This run uses the IHP SG13G2 PDK with a modified .lib file. The gates' delay, capacitance and power values were changed, so the results differ from those of the original IHP SG13G2. The other PDK files (.lef, .gds, wire RC) are unchanged.

===== config.mk =====
export PLATFORM = ihp-sg13g2
export DESIGN_NAME = bottleneck_target_flat
export DESIGN_NICKNAME = d
export VERILOG_FILES = /design/src/rtl/bottleneck_pkg.sv /design/src/rtl/bottleneck_target_if.sv /design/src/rtl/bottleneck_lane_mux.sv /design/src/rtl/bottleneck_target.sv /design/src/flat_wrapper.sv
export SDC_FILE = /design/constraint.sdc
export NUM_CORES = 1
export LEC_CHECK = 0
export BUFFER_PORTS_ARGS = -buffer_cell sg13g2_buf_2
export CORE_MARGIN = 20
export CORE_UTILIZATION = 39
export DETAILED_ROUTE_END_ITERATION = 8
export LIB_FILES = /design/modified/sg13g2_stdcell_typ_1p20V_25C.lib
export PLACE_DENSITY = 0.83
export SLEW_MARGIN = 30
export SYNTH_ARGS = -nofsm -noshare
export SYNTH_HDL_FRONTEND = slang
export SYNTH_SLANG_ARGS = --single-unit

===== constraint.sdc =====
create_clock -name clk_i -period 1.9 [get_ports clk_i]
set_clock_uncertainty 0.05 [all_clocks]
set_input_delay 0 -clock clk_i [delete_from_list [all_inputs] [get_ports clk_i]]
set_output_delay 0 -clock clk_i [all_outputs]
set_load 0.02 [all_outputs]

===== src/rtl/bottleneck_pkg.sv =====
// Shared definitions for the Bottleneck target: FSM states, beat sizes and lane helpers.
package bottleneck_pkg;

    typedef enum logic [1:0] {
        IDLE  = 2'd0,
        RDATA = 2'd1,
        ACK   = 2'd2
    } stateT;

    localparam logic [1:0] SIZ_BYTE = 2'b00;
    localparam logic [1:0] SIZ_HALF = 2'b01;

    // Any size other than SIZ_BYTE is serviced as a halfword; adrLow[0] is ignored then.
    function automatic logic [7:0] laneSel(input logic [1:0] siz, input logic [2:0] adrLow);
        if (siz == SIZ_BYTE) return 8'b0000_0001 << adrLow;
        return 8'b0000_0011 << {adrLow[2:1], 1'b0};
    endfunction

    function automatic logic [63:0] replicate(input logic [1:0] siz, input logic [15:0] dat);
        if (siz == SIZ_BYTE) return {8{dat[7:0]}};
        return {4{dat}};
    endfunction

endpackage


===== src/rtl/bottleneck_target_if.sv =====
// Narrow 8/16-bit beat bus between the Bottleneck bridge (master) and its target (slave).
interface bottleneck_target_if #(
    parameter int ADDR_WIDTH = 24
);
    logic                  cyc;
    logic                  stb;
    logic                  we;
    logic [1:0]            siz;
    logic                  sgn;
    logic [ADDR_WIDTH-1:0] adr;
    logic [15:0]           wrDat;
    logic [15:0]           rdDat;
    logic                  ack;

    modport master (
        output cyc, stb, we, siz, sgn, adr, wrDat,
        input  rdDat, ack
    );

    modport slave (
        input  cyc, stb, we, siz, sgn, adr, wrDat,
        output rdDat, ack
    );
endinterface


===== src/rtl/bottleneck_lane_mux.sv =====
// Steers one 16-bit lane out of a 64-bit doubleword and applies byte zero/sign extension.
module bottleneck_lane_mux
    import bottleneck_pkg::*;
(
    input  logic [63:0] line,
    input  logic [2:0]  adrLow,
    input  logic [1:0]  siz,
    input  logic        sgn,
    output logic [15:0] dat
);
    logic [15:0] half;
    logic [7:0]  byteVal;

    always_comb begin
        // NOTE: every output of a combinational block gets a default first so no path leaves it unassigned (no latch).
        half    = line[15:0];
        byteVal = 8'h00;
        dat     = 16'h0000;
        case (adrLow[2:1])
            2'd0: half = line[15:0];
            2'd1: half = line[31:16];
            2'd2: half = line[47:32];
            2'd3: half = line[63:48];
            default: half = line[15:0];
        endcase
        byteVal = adrLow[0] ? half[15:8] : half[7:0];
        if (siz == SIZ_BYTE) dat = {{8{sgn & byteVal[7]}}, byteVal};
        else                 dat = half;
    end
endmodule


===== src/rtl/bottleneck_target.sv =====
// 16-bit responder serving 8/16-bit beats from a 64-bit byte-enabled RAM.
// Optional write-through line buffer enabled by defining BOTTLENECK_TARGET_LINEBUF_EN.
module bottleneck_target
    import bottleneck_pkg::*;
#(
    parameter int ADDR_WIDTH = 24
) (
    input  logic                  clk_i,
    input  logic                  reset_i,
    bottleneck_target_if.slave    bus,
    output logic                  mem_en_o,
    output logic                  mem_we_o,
    output logic [7:0]            mem_sel_o,
    output logic [ADDR_WIDTH-4:0] mem_adr_o,
    output logic [63:0]           mem_dat_o,
    input  logic [63:0]           mem_dat_i
);
    stateT       state, nextState;
    logic        req, capture, hit, ack;
    logic [7:0]  sel;
    logic [2:0]  adrLowQ;
    logic [1:0]  sizQ;
    logic        sgnQ;
    logic [15:0] datQ, laneDat;
    logic [63:0] muxLine;
    logic [2:0]  muxAdr;
    logic [1:0]  muxSiz;
    logic        muxSgn;

    assign req       = bus.cyc & bus.stb;
    assign sel       = laneSel(bus.siz, bus.adr[2:0]);
    assign mem_adr_o = bus.adr[ADDR_WIDTH-1:3];
    assign mem_dat_o = replicate(bus.siz, bus.wrDat);
    assign mem_sel_o = mem_en_o ? sel : 8'h00;
    assign bus.rdDat = datQ;
    assign bus.ack   = ack;

`ifdef BOTTLENECK_TARGET_LINEBUF_EN
    logic [63:0]           lineBuf;
    logic [ADDR_WIDTH-4:0] lineTag, tagQ;
    logic                  lineValid;

    assign hit = lineValid && (lineTag == mem_adr_o);

    // Hits are steered straight out of the buffer using the live request fields.
    always_comb begin
        muxLine = lineBuf;
        muxAdr  = bus.adr[2:0];
        muxSiz  = bus.siz;
        muxSgn  = bus.sgn;
        if (state == RDATA) begin
            muxLine = mem_dat_i;
            muxAdr  = adrLowQ;
            muxSiz  = sizQ;
            muxSgn  = sgnQ;
        end
    end

    always_ff @(posedge clk_i) begin
        if (reset_i) lineValid <= 1'b0;
        else if (state == RDATA) lineValid <= 1'b1;
    end

    // NOTE: buffer data and tag carry no reset; lineValid alone decides whether they mean anything.
    always_ff @(posedge clk_i) begin
        if (state == IDLE && req) tagQ <= mem_adr_o;
        if (!reset_i && state == RDATA) begin
            lineBuf <= mem_dat_i;
            lineTag <= tagQ;
        end else if (mem_we_o && hit) begin
            for (int i = 0; i < 8; i++)
                if (sel[i]) lineBuf[8*i +: 8] <= mem_dat_o[8*i +: 8];
        end
    end
`else
    assign hit     = 1'b0;
    assign muxLine = mem_dat_i;
    assign muxAdr  = adrLowQ;
    assign muxSiz  = sizQ;
    assign muxSgn  = sgnQ;
`endif

    bottleneck_lane_mux u_laneMux (
        .line   (muxLine),
        .adrLow (muxAdr),
        .siz    (muxSiz),
        .sgn    (muxSgn),
        .dat    (laneDat)
    );

    always_comb begin
        nextState = state;
        mem_en_o  = 1'b0;
        mem_we_o  = 1'b0;
        ack       = 1'b0;
        capture   = 1'b0;
        case (state)
            IDLE: if (req) begin
                if (bus.we) begin
                    mem_en_o  = 1'b1;
                    mem_we_o  = 1'b1;
                    nextState = ACK;
                end else if (hit) begin
                    capture   = 1'b1;
                    nextState = ACK;
                end else begin
                    mem_en_o  = 1'b1;
                    nextState = RDATA;
                end
            end
            RDATA: begin
                capture   = req;
                nextState = req ? ACK : IDLE;
            end
            ACK: begin
                ack       = req;
                nextState = IDLE;
            end
            default: nextState = IDLE;
        endcase
        // Reset overrides any request seen in the same cycle.
        if (reset_i) begin
            mem_en_o = 1'b0;
            mem_we_o = 1'b0;
            ack      = 1'b0;
            capture  = 1'b0;
        end
    end

    // NOTE: clocked state uses non-blocking assignments so every register samples pre-edge values.
    always_ff @(posedge clk_i) begin
        if (reset_i) begin
            state <= IDLE;
            datQ  <= 16'h0000;
        end else begin
            state <= nextState;
            if (capture) datQ <= laneDat;
        end
    end

    always_ff @(posedge clk_i) begin
        if (state == IDLE && req) begin
            adrLowQ <= bus.adr[2:0];
            sizQ    <= bus.siz;
            sgnQ    <= bus.sgn;
        end
    end
endmodule


===== src/flat_wrapper.sv =====
// flat-port wrapper written by rule: the top's interface ports become plain ports
module bottleneck_target_flat import bottleneck_pkg::*;
#(
    parameter int ADDR_WIDTH = 24
)
  (clk_i, reset_i, mem_en_o, mem_we_o, mem_sel_o, mem_adr_o, mem_dat_o, mem_dat_i, bus_cyc, bus_stb, bus_we, bus_siz, bus_sgn, bus_adr, bus_wrDat, bus_rdDat, bus_ack);
  bottleneck_target_if #(.ADDR_WIDTH(ADDR_WIDTH)) bus_i ();
  input  logic clk_i;
  input  logic reset_i;
  output logic mem_en_o;
  output logic mem_we_o;
  output logic [7:0] mem_sel_o;
  output logic [ADDR_WIDTH-4:0] mem_adr_o;
  output logic [63:0] mem_dat_o;
  input  logic [63:0] mem_dat_i;
  input wire logic [$bits(bus_i.cyc)-1:0] bus_cyc;
  input wire logic [$bits(bus_i.stb)-1:0] bus_stb;
  input wire logic [$bits(bus_i.we)-1:0] bus_we;
  input wire logic [$bits(bus_i.siz)-1:0] bus_siz;
  input wire logic [$bits(bus_i.sgn)-1:0] bus_sgn;
  input wire logic [$bits(bus_i.adr)-1:0] bus_adr;
  input wire logic [$bits(bus_i.wrDat)-1:0] bus_wrDat;
  output wire logic [$bits(bus_i.rdDat)-1:0] bus_rdDat;
  output wire logic [$bits(bus_i.ack)-1:0] bus_ack;
  assign bus_i.cyc = bus_cyc;
  assign bus_i.stb = bus_stb;
  assign bus_i.we = bus_we;
  assign bus_i.siz = bus_siz;
  assign bus_i.sgn = bus_sgn;
  assign bus_i.adr = bus_adr;
  assign bus_i.wrDat = bus_wrDat;
  assign bus_rdDat = bus_i.rdDat;
  assign bus_ack = bus_i.ack;
  bottleneck_target #(.ADDR_WIDTH(ADDR_WIDTH)) u_core (.clk_i(clk_i), .reset_i(reset_i), .bus(bus_i), .mem_en_o(mem_en_o), .mem_we_o(mem_we_o), .mem_sel_o(mem_sel_o), .mem_adr_o(mem_adr_o), .mem_dat_o(mem_dat_o), .mem_dat_i(mem_dat_i));
endmodule

===== ihp-sg13g2_excerpts/config.mk =====
# Excerpt of ihp-sg13g2/config.mk
# The design's config.mk overrides what is set with ?=.
export DONT_USE_CELLS += \
sg13g2_lgcp_1 \
sg13g2_sighold \
sg13g2_slgcp_1 \
sg13g2_dfrbp_2
export CORE_MARGIN ?= 17.5
export PLACE_DENSITY ?= 0.65
export MIN_ROUTING_LAYER    ?= Metal2
export MAX_ROUTING_LAYER    ?= Metal5

===== ihp-sg13g2_excerpts/tech.lef =====
# Excerpt of ihp-sg13g2/lef/sg13g2_tech.lef
LAYER Metal1
  TYPE ROUTING ;
  DIRECTION HORIZONTAL ;
  PITCH 0.42 ;
  WIDTH 0.16 ;
END Metal1
LAYER Metal2
  TYPE ROUTING ;
  DIRECTION VERTICAL ;
  PITCH 0.48 ;
  WIDTH 0.20 ;
END Metal2
LAYER Metal3
  TYPE ROUTING ;
  DIRECTION HORIZONTAL ;
  PITCH 0.42 ;
  WIDTH 0.20 ;
END Metal3
LAYER Metal4
  TYPE ROUTING ;
  DIRECTION VERTICAL ;
  PITCH 0.48 ;
  WIDTH 0.20 ;
END Metal4
LAYER Metal5
  TYPE ROUTING ;
  DIRECTION HORIZONTAL ;
  PITCH 0.42 ;
  WIDTH 0.20 ;
END Metal5
# Excerpt of ihp-sg13g2/lef/sg13g2_stdcell.lef
SITE CoreSite
  CLASS CORE ;
  SIZE 0.48 BY 3.78 ;
END CoreSite

===== ihp-sg13g2_excerpts/setRC.tcl =====
# Excerpt of ihp-sg13g2/setRC.tcl
# kohm/um and pF/um, for estimates until the routed wires are extracted.
set_layer_rc -layer Metal2 -resistance 2.53519E-03 -capacitance 1.69121E-04
set_layer_rc -layer Metal3 -resistance 1.54329E-03 -capacitance 1.82832E-04
set_layer_rc -layer Metal4 -resistance 6.31424E-04 -capacitance 1.66454E-04
set_layer_rc -layer Metal5 -resistance 6.84051E-04 -capacitance 8.57431E-05
set_wire_rc -signal -resistance 2.07259E-03 -capacitance 1.73072E-04
set_wire_rc -clock -resistance 2.48603E-03 -capacitance 1.44812E-04

===== ihp-sg13g2_excerpts/modified/cells.lib =====
/* modified .lib (not the original values) */
/* Excerpt of the modified library that the flow read. Cells: for some kinds of gate, the type with
   the most total area after synthesis. Some cells of the worst setup path after layout are
   included. Delay tables are given for some arcs of that path, cut to the rows and columns near its
   slews and loads. Of an arc's conditions, only those that set its delay on the path are kept. The
   other tables are samples, cut to their first index points. Other cells, attributes and tables are
   omitted. */
/* /design/modified/sg13g2_stdcell_typ_1p20V_25C.lib (modified) */
library (sg13g2_stdcell_typ_1p20V_25C) {
  delay_model : table_lookup;
  capacitive_load_unit (1,pf);
  leakage_power_unit : "1pW";
  time_unit : "1ns";
  voltage_unit : "1V";
  nom_voltage : 1.2;
  power_lut_template (POWER_7x7ds1) {
    variable_1 : input_transition_time;
    variable_2 : total_output_net_capacitance;
  }
  lu_table_template (TIMING_DELAY_7x7ds1) {
    variable_1 : input_net_transition;
    variable_2 : total_output_net_capacitance;
  }
  power_lut_template (passive_POWER_7x1ds1) {
    variable_1 : input_transition_time;
  }
  cell (sg13g2_a21o_1) {
    area : 12.7008;
    cell_leakage_power : 164.628;
    pin (X) {
      direction : "output";
      function : "((A1*A2)+B1)";
      timing () {
        related_pin : "A1";
        timing_sense : positive_unate;
        timing_type : combinational;
        cell_rise (TIMING_DELAY_7x7ds1) {
          index_1 ("0.0186, 0.0966");
          index_2 ("0.001, 0.0234");
          values ( \
            "0.142153, 0.26657", \
            "0.205292, 0.329928" \
          );
        }
      }
    }
    pin (A1) {
      direction : "input";
      capacitance : 0.00217406;
    }
    pin (A2) {
      direction : "input";
      capacitance : 0.00224587;
    }
    pin (B1) {
      direction : "input";
      capacitance : 0.0021053;
    }
  }
  cell (sg13g2_and2_1) {
    area : 9.072;
    cell_leakage_power : 89.4465;
    pin (X) {
      direction : "output";
      function : "(A*B)";
      timing () {
        related_pin : "A";
        timing_sense : positive_unate;
        timing_type : combinational;
        cell_rise (TIMING_DELAY_7x7ds1) {
          index_1 ("0.0186, 0.0966");
          index_2 ("0.001, 0.0234");
          values ( \
            "0.107402, 0.218833", \
            "0.159549, 0.272557" \
          );
        }
      }
    }
    pin (A) {
      direction : "input";
      capacitance : 0.00200862;
    }
    pin (B) {
      direction : "input";
      capacitance : 0.00200353;
    }
  }
  cell (sg13g2_buf_1) {
    area : 7.2576;
    cell_leakage_power : 146.722;
    pin (X) {
      direction : "output";
      function : "A";
      internal_power () {
        related_pin : "A";
        rise_power (POWER_7x7ds1) {
          index_1 ("0.0186, 0.0966");
          index_2 ("0.001, 0.0234, 0.039");
          values ( \
            "0.00971451, 0.0104115, 0.0103936", \
            "0.00925318, 0.00982449, 0.00995505" \
          );
        }
      }
    }
    pin (A) {
      direction : "input";
      capacitance : 0.00215022;
    }
  }
  cell (sg13g2_buf_4) {
    area : 14.5152;
    pin (X) {
      direction : "output";
      function : "A";
      timing () {
        related_pin : "A";
        timing_sense : positive_unate;
        timing_type : combinational;
        cell_rise (TIMING_DELAY_7x7ds1) {
          index_1 ("0.0186, 0.0966, 0.174");
          index_2 ("0.001, 0.0936");
          values ( \
            "0.077949, 0.161119", \
            "0.123818, 0.208289", \
            "0.156276, 0.243467" \
          );
        }
      }
    }
    pin (A) {
      direction : "input";
      capacitance : 0.00351704;
    }
  }
  cell (sg13g2_dfrbpq_1) {
    area : 48.9888;
    cell_leakage_power : 408.413;
    pin (Q) {
      direction : "output";
      function : "IQ";
      timing () {
        related_pin : "CLK";
        timing_sense : non_unate;
        timing_type : rising_edge;
        cell_rise (TIMING_DELAY_7x7ds1) {
          index_1 ("0.0186, 0.0966");
          index_2 ("0.0234, 0.039, 0.0648");
          values ( \
            "0.265867, 0.317846, 0.40409", \
            "0.311642, 0.363761, 0.449575" \
          );
        }
      }
    }
    pin (CLK) {
      direction : "input";
      capacitance : 0.00216035;
      internal_power () {
        rise_power (passive_POWER_7x1ds1) {
          index_1 ("0.0186, 0.0966, 0.174");
          values ( \
            "0.0101631, 0.00980766, 0.00983195" \
          );
        }
      }
    }
    pin (D) {
      direction : "input";
      capacitance : 0.0011073;
    }
    pin (RESET_B) {
      direction : "input";
      capacitance : 0.00396759;
    }
    ff (IQ,IQN) {
      clear : "RESET_B'";
      clocked_on : "CLK";
      next_state : "D";
    }
  }
  cell (sg13g2_inv_1) {
    area : 5.4432;
    cell_leakage_power : 40.9521;
    pin (Y) {
      direction : "output";
      function : "!(A)";
      timing () {
        related_pin : "A";
        timing_sense : negative_unate;
        timing_type : combinational;
        cell_rise (TIMING_DELAY_7x7ds1) {
          index_1 ("0.0186, 0.0966");
          index_2 ("0.001, 0.0234, 0.039");
          values ( \
            "0.0283793, 0.117158, 0.176829", \
            "0.0549701, 0.175783, 0.237832" \
          );
        }
      }
    }
    pin (A) {
      direction : "input";
      capacitance : 0.00212191;
    }
  }
  cell (sg13g2_mux2_1) {
    area : 18.144;
    pin (X) {
      direction : "output";
      function : "(!S*A0)+(S*A1)";
      timing () {
        related_pin : "A1";
        timing_sense : positive_unate;
        timing_type : combinational;
        cell_fall (TIMING_DELAY_7x7ds1) {
          index_1 ("0.0966, 0.174");
          index_2 ("0.001, 0.0234");
          values ( \
            "0.24963, 0.396608", \
            "0.296236, 0.447337" \
          );
        }
      }
    }
    pin (A0) {
      direction : "input";
      capacitance : 0.00294738;
    }
    pin (A1) {
      direction : "input";
      capacitance : 0.00305769;
    }
    pin (S) {
      direction : "input";
      capacitance : 0.00535333;
    }
  }
  cell (sg13g2_mux4_1) {
    area : 38.1024;
    cell_leakage_power : 297.584;
    pin (X) {
      direction : "output";
      function : "(A0*(!S0*!S1))+(A1*(S0*!S1))+(A2*(!S0*S1))+(A3*(S0*S1))";
      timing () {
        related_pin : "S0";
        timing_sense : negative_unate;
        timing_type : combinational;
        when : "(A2 * !A3 * S1)";
        cell_fall (TIMING_DELAY_7x7ds1) {
          index_1 ("0.174, 0.3294, 0.6408");
          index_2 ("0.001, 0.0234");
          values ( \
            "0.503789, 0.660376", \
            "0.575885, 0.732102", \
            "0.683596, 0.840332" \
          );
        }
      }
      internal_power () {
        related_pin : "S1";
        rise_power (POWER_7x7ds1) {
          index_1 ("0.0186, 0.0966");
          index_2 ("0.001, 0.0234, 0.039");
          values ( \
            "0.011824, 0.0122997, 0.0123724", \
            "0.0122905, 0.0128667, 0.0129046" \
          );
        }
      }
    }
    pin (A0) {
      direction : "input";
      capacitance : 0.00294934;
    }
    pin (A1) {
      direction : "input";
      capacitance : 0.00292532;
    }
    pin (A2) {
      direction : "input";
      capacitance : 0.00294791;
    }
    pin (A3) {
      direction : "input";
      capacitance : 0.00301338;
    }
    pin (S0) {
      direction : "input";
      capacitance : 0.00874371;
    }
    pin (S1) {
      direction : "input";
      capacitance : 0.00531913;
    }
  }
  cell (sg13g2_nand2_1) {
    area : 7.2576;
    cell_leakage_power : 72.3086;
    pin (Y) {
      direction : "output";
      function : "!(A*B)";
      timing () {
        related_pin : "A";
        timing_sense : negative_unate;
        timing_type : combinational;
        cell_fall (TIMING_DELAY_7x7ds1) {
          index_1 ("0.0186, 0.0966");
          index_2 ("0.001, 0.0234, 0.039");
          values ( \
            "0.0385911, 0.158902, 0.24049", \
            "0.0677519, 0.211967, 0.294627" \
          );
        }
      }
    }
    pin (A) {
      direction : "input";
      capacitance : 0.00213559;
    }
    pin (B) {
      direction : "input";
      capacitance : 0.00220381;
    }
  }
  cell (sg13g2_nor3_1) {
    area : 9.072;
    cell_leakage_power : 79.8706;
    pin (Y) {
      direction : "output";
      function : "!(A+B+C)";
      timing () {
        related_pin : "A";
        timing_sense : negative_unate;
        timing_type : combinational;
        cell_rise (TIMING_DELAY_7x7ds1) {
          index_1 ("0.0186, 0.0966");
          index_2 ("0.001, 0.0234, 0.039");
          values ( \
            "0.107473, 0.385843, 0.576999", \
            "0.143276, 0.424178, 0.615933" \
          );
        }
      }
    }
    pin (A) {
      direction : "input";
      capacitance : 0.00228834;
    }
    pin (B) {
      direction : "input";
      capacitance : 0.00229692;
    }
    pin (C) {
      direction : "input";
      capacitance : 0.00220306;
    }
  }
  cell (sg13g2_o21ai_1) {
    area : 9.072;
    cell_leakage_power : 97.5128;
    pin (Y) {
      direction : "output";
      function : "!((A1+A2)*B1)";
      timing () {
        related_pin : "A1";
        timing_sense : negative_unate;
        timing_type : combinational;
        cell_rise (TIMING_DELAY_7x7ds1) {
          index_1 ("0.0186, 0.0966, 0.174");
          index_2 ("0.001, 0.0234, 0.039");
          values ( \
            "0.0768677, 0.257171, 0.380632", \
            "0.109651, 0.294437, 0.418223", \
            "0.130967, 0.32633, 0.450569" \
          );
        }
      }
    }
    pin (A1) {
      direction : "input";
      capacitance : 0.00266352;
    }
    pin (A2) {
      direction : "input";
      capacitance : 0.00263907;
    }
    pin (B1) {
      direction : "input";
      capacitance : 0.00253561;
    }
  }
  cell (sg13g2_or2_1) {
    area : 9.072;
    cell_leakage_power : 79.2775;
    pin (X) {
      direction : "output";
      function : "(A+B)";
      timing () {
        related_pin : "A";
        timing_sense : positive_unate;
        timing_type : combinational;
        cell_rise (TIMING_DELAY_7x7ds1) {
          index_1 ("0.0186, 0.0966");
          index_2 ("0.001, 0.0234, 0.039");
          values ( \
            "0.104842, 0.227554, 0.30834", \
            "0.173967, 0.297652, 0.378536" \
          );
        }
      }
    }
    pin (A) {
      direction : "input";
      capacitance : 0.00266625;
    }
    pin (B) {
      direction : "input";
      capacitance : 0.00248089;
    }
  }
  cell (sg13g2_tiehi) {
    area : 7.2576;
    cell_leakage_power : 47.6142;
    pin (L_HI) {
      direction : "output";
      function : "1";
    }
  }
}

The following results are with the modified .lib, not the original.
# --- Cells and area after synthesis, for the excerpt's cell types ---
synth_cell_usage:
  columns: ["cell", "n", "area_um2"]
  rows:
  - ["dfrbpq_1", 24, 1175.7]
  - ["mux4_1", 16, 609.6]
  - ["buf_1", 81, 587.9]
  - ["mux2_1", 17, 308.4]
  - ["o21ai_1", 14, 127.0]
  - ["a21o_1", 7, 88.9]
  - ["nand2_1", 12, 87.1]
  - ["nor3_1", 6, 54.4]
  - ["buf_4", 2, 29.0]
  - ["inv_1", 5, 27.2]
  - ["and2_1", 2, 18.1]
  - ["or2_1", 1, 9.1]
  - ["tiehi", 1, 7.3]
  - ["other types (14)", 37, 413.4]
  - ["total", 225, 3543.2]

# --- Worst setup path after layout, arc by arc ---
# Extracted parasitics: loads include the wires, and delays are computed at the effective capacitance, not at the whole load.
layout_launch:
  kind: "flip-flop to flip-flop"
  launch_clk_at_ns: 0.2127
layout_path_arcs:
  columns: ["cell", "arc", "edges", "wire_delay_in_ns", "input_slew_ns", "load_pF", "cell_delay_ns"]
  rows:
  - ["dfrbpq_1", "CLK->Q", "rise->rise", 0.0000, 0.0466, 0.0536, 0.3823]
  - ["mux4_1", "S0->X", "rise->fall", 0.0005, 0.2654, 0.0124, 0.6255]
  - ["mux2_1", "A1->X", "fall->fall", 0.0001, 0.1353, 0.0033, 0.2880]
  - ["nand4_1", "A->Y", "fall->rise", 0.0000, 0.0755, 0.0050, 0.0759]
  - ["buf_4", "A->X", "rise->rise", 0.0000, 0.0776, 0.0346, 0.1430]
  - ["nand2_1", "A->Y", "rise->fall", 0.0003, 0.0562, 0.0045, 0.0734]
layout_path_end:
  t_arrival_ns: 1.8019
  required_ns: 1.9117
  slack_ns: 0.1098

The following results are with the modified .lib, not the original.
==> results by group <==
Final layout
  – Diode count: 0
  – Commonest non-fill, non-tap cell in the layout: buf_2
  – Finished Layout Cells: roughly 380
  – Most frequent cells in the layout: buf_2, dfrbpq_1, tiehi
  – Final #Nets: 496
  – Non-Filler Cell Area, Final: about 5200 µm²
  – Share of post-route cells with drive strength above 1: 50.8%
  – Synth-to-Final Area Change: 47.2%

Placed design
  – GPL Wtd Cong: 0.535
  – I/O Buffers: 181
  – HPWL Detailed: 10900 µm
  – Post-Place Cell Area: 4770 µm²
  – Placement Setup Slack: -0.00539 ns
  – Placed insts: roughly 350

Global route
  – Metal3 Use GR: 12.3%
  – Gr busiest metal: Metal2
  – Pin count of the biggest net entering global routing: 9
  – Remaining Overflow, GRT: 0
  – First-pass GRT wire length: 18400 µm
  – Metal2 Usage GRT: a little under 30%
  – Total global-route track usage: 9.84%
  – Vias in the first global route: approximately 2100
  – Metal4 usage: 0.366%
  – Initial antenna violation count: 0

Drt
  – WL final: 13900 µm
  – Vias/cell: 5.40
  – Antenna-violating nets left: 0
  – Initial DRC Count: 120
  – DR vias: 2062
  – WL per Instance: 36.4 µm
  – # DRC: 0
  – Drt first pass iters: 4

Timing
  – Actual slew at the worst max-slew pin: between 0.7 and 0.8 ns
  – Setup WS post-layout: roughly 0.11 ns
  – Tmin final: 1.79 ns
  – Fmax: between 0.5 and 0.6 GHz
  – Unrepaired setup endpoints after global routing: no
  – Slew Viols, Final: 0
  – Max-fanout violation count: 0
  – Final cycle utilization of the critical path: 94.2%
  – Final setup fails: 0
  – Rel. slew slack: 71.4%
  – Fin. Hold Viols: 0

Clock network
  – TritonCTS Buffers: 5
  – CTS tree: built
  – H-tree levels: 2
  – Post-cts sizing count: 0
  – Clk Latency, worst-skew pair: 0.21 ns
  – Clock Sinks: 24
  – Root Driver: buf_4
  – Clock tree buffer depth: 2
  – Worst-path clk slew: 0.05 ns

Worst setup path
  – Crit end category: register
  – Arrival @ worst endpoint: between 1.5 and 2 ns
  – Critical Path RT: approximately 1.9 ns
  – Setup Crit Path Kind: reg2reg
  – CP endpoint: u_core.bus.rdDat[15]$_SDFFE_PP0P_
  – Reg2reg end: u_core.bus.rdDat[15]$_SDFFE_PP0P_
  – Flop2flop setup slack: 0.11 ns
  – FF-to-FF Start: u_core.adrLowQ[1]$_DFFE_PP_
  – Worst setup SP type: register
  – Reg2Reg Depth: 5
  – Crit path from: u_core.adrLowQ[1]$_DFFE_PP_
  – Max FO, Critical Path: 8

Synthesis
  – Simple-gate share of the synthesized area: 9.47%
  – Cell Area, Synth: around 3500 µm²
  – Largest family of logic cells by synthesized area: multiplexers
  – Post-synthesis sequential area ratio: 33.2%
  – Xor-xnor portion of the synthesized cell area: 0%
  – Synth Instances: between 200 and 250
  – Post-synth top flop: dfrbpq_1
  – Compound-Gate Fraction of Synth Area: 10.8%
  – Synth Register Bits: 24
  – Multiplexer share of the synthesized area: 25.9%
  – Post-synth cell types: 27
  – Syn_area_per_cell: around 16 µm²
  – Synth Warn #: 1

Floorplan
  – CORE AREA: roughly 8600 µm²
  – Die area: 18300 µm²
  – Chip width: 135 µm
  – I/O pin count: 224
  – Initial Util: about two fifths
  – Die Ht: about 140 µm
  – Tap cell count: 0
  – FP Rows: 24

Power
  – Peak supply drop: ~2.2 mV
  – LEAKAGE: 0.226 µW
  – Power per cell area: 319 nW/µm²

Run status
  – Status: finished, final reports clean

Run
  – Max-Cap Viols: 0

Worst hold path
  – Hold WC Path Type: in2reg
[critical path, stage by stage (launching register included)]
cell	delay (ns)
dfrbpq_1	0.38
mux4_1	0.63
mux2_1	0.29
nand4_1	0.08
buf_4	0.14
nand2_1	0.07
[metrics by stage]
step	util [%]	hold slack [ns]	TNS, ns	total power [µW]
after global placement	55.3	-0.0499	0	1330
after floorplan	-	0.0214	0	1170
final	60.5	0.0422	0	1660
after global routing	60.5	0.0349	0	1710
after CTS	60.3	0.0370	0	1660
after detailed placement	55.3	-0.0499	-0.00539	1340
[per-layer routing]
layer	part of all wire, %	wire length [µm]
Metal2	63	8720
Metal3	34	4790
Metal4	2.9	409
Metal5	0	0
[worst min-delay path by stage]
stage	startpoint	cells after the start	to
after global routing	bus_sgn	2	u_core.muxSgn$_DFFE_PP_
after global placement	bus_adr[3]	0	mem_adr_o[0]
after detailed placement	bus_adr[3]	0	mem_adr_o[0]
final	bus_sgn	2	u_core.muxSgn$_DFFE_PP_
after floorplan	bus_we	1	u_core.state[0]$_SDFFE_PP0P_
after CTS	bus_sgn	2	u_core.muxSgn$_DFFE_PP_
[logic make-up (layout without fill, tap and decap cells)]
group	count (synthesis)	in the layout
flops	24	24
simple gates	38	38
mux	33	33
compound gates	38	38
buf+inv	91	225
other cells	1	24
[synth_stat cells (2+ instances only)]
cell type,n,area share (%)
o21ai_1,14,3.6
inv_1,5,0.77
and2_1,2,0.51
mux4_1,16,17
nand2b_1,2,0.51
a21o_1,7,2.5
a21oi_1,9,2.3
mux2_1,17,8.7
a22oi_1,8,2.4
dfrbpq_1,24,33
buf_1,81,17
buf_4,2,0.82
nor2_1,6,1.2
nor3_1,6,1.5
nand2_1,12,2.5
nor2b_1,3,0.77
[power breakdown]
part | switching, µW | internal (µW) | total, µW
Combinational | 241 | 479 | 720
Clock | 101 | 165 | 265
Sequential | 24.2 | 654 | 678
Total | 366 | 1300 | 1660
[repair_timing]
| action | in CTS | in global routing |
|---|---|---|
| endpoints found under the hold margin | 22 | 0 |
| setup buffers | 0 | 1 |
| pin swaps | 1 | 0 |
| endpoints found under the setup margin | 2 | 8 |
| hold buffers | 22 | 0 |
[cell type report]
| class | instances | area (µm²) |
|---|---|---|
| Tie cell | 24 | 174 |
| Inverter | 5 | 27.2 |
| Multi-Input combinational cell | 109 | 1640 |
| Clock buffer | 5 | 72.6 |
| Fill cell | 489 | 3410 |
| Timing Repair Buffer | 215 | 2130 |
| Sequential cell | 24 | 1180 |
[registers in the layout, summed over array words and instances, names as in the netlist]
register	count
u_core.bus.rdDat	16
u_core.adrLowQ	3
u_core.muxSiz	2
u_core.state	2
u_core.muxSgn	1
(Power assumes the default switching activity.)
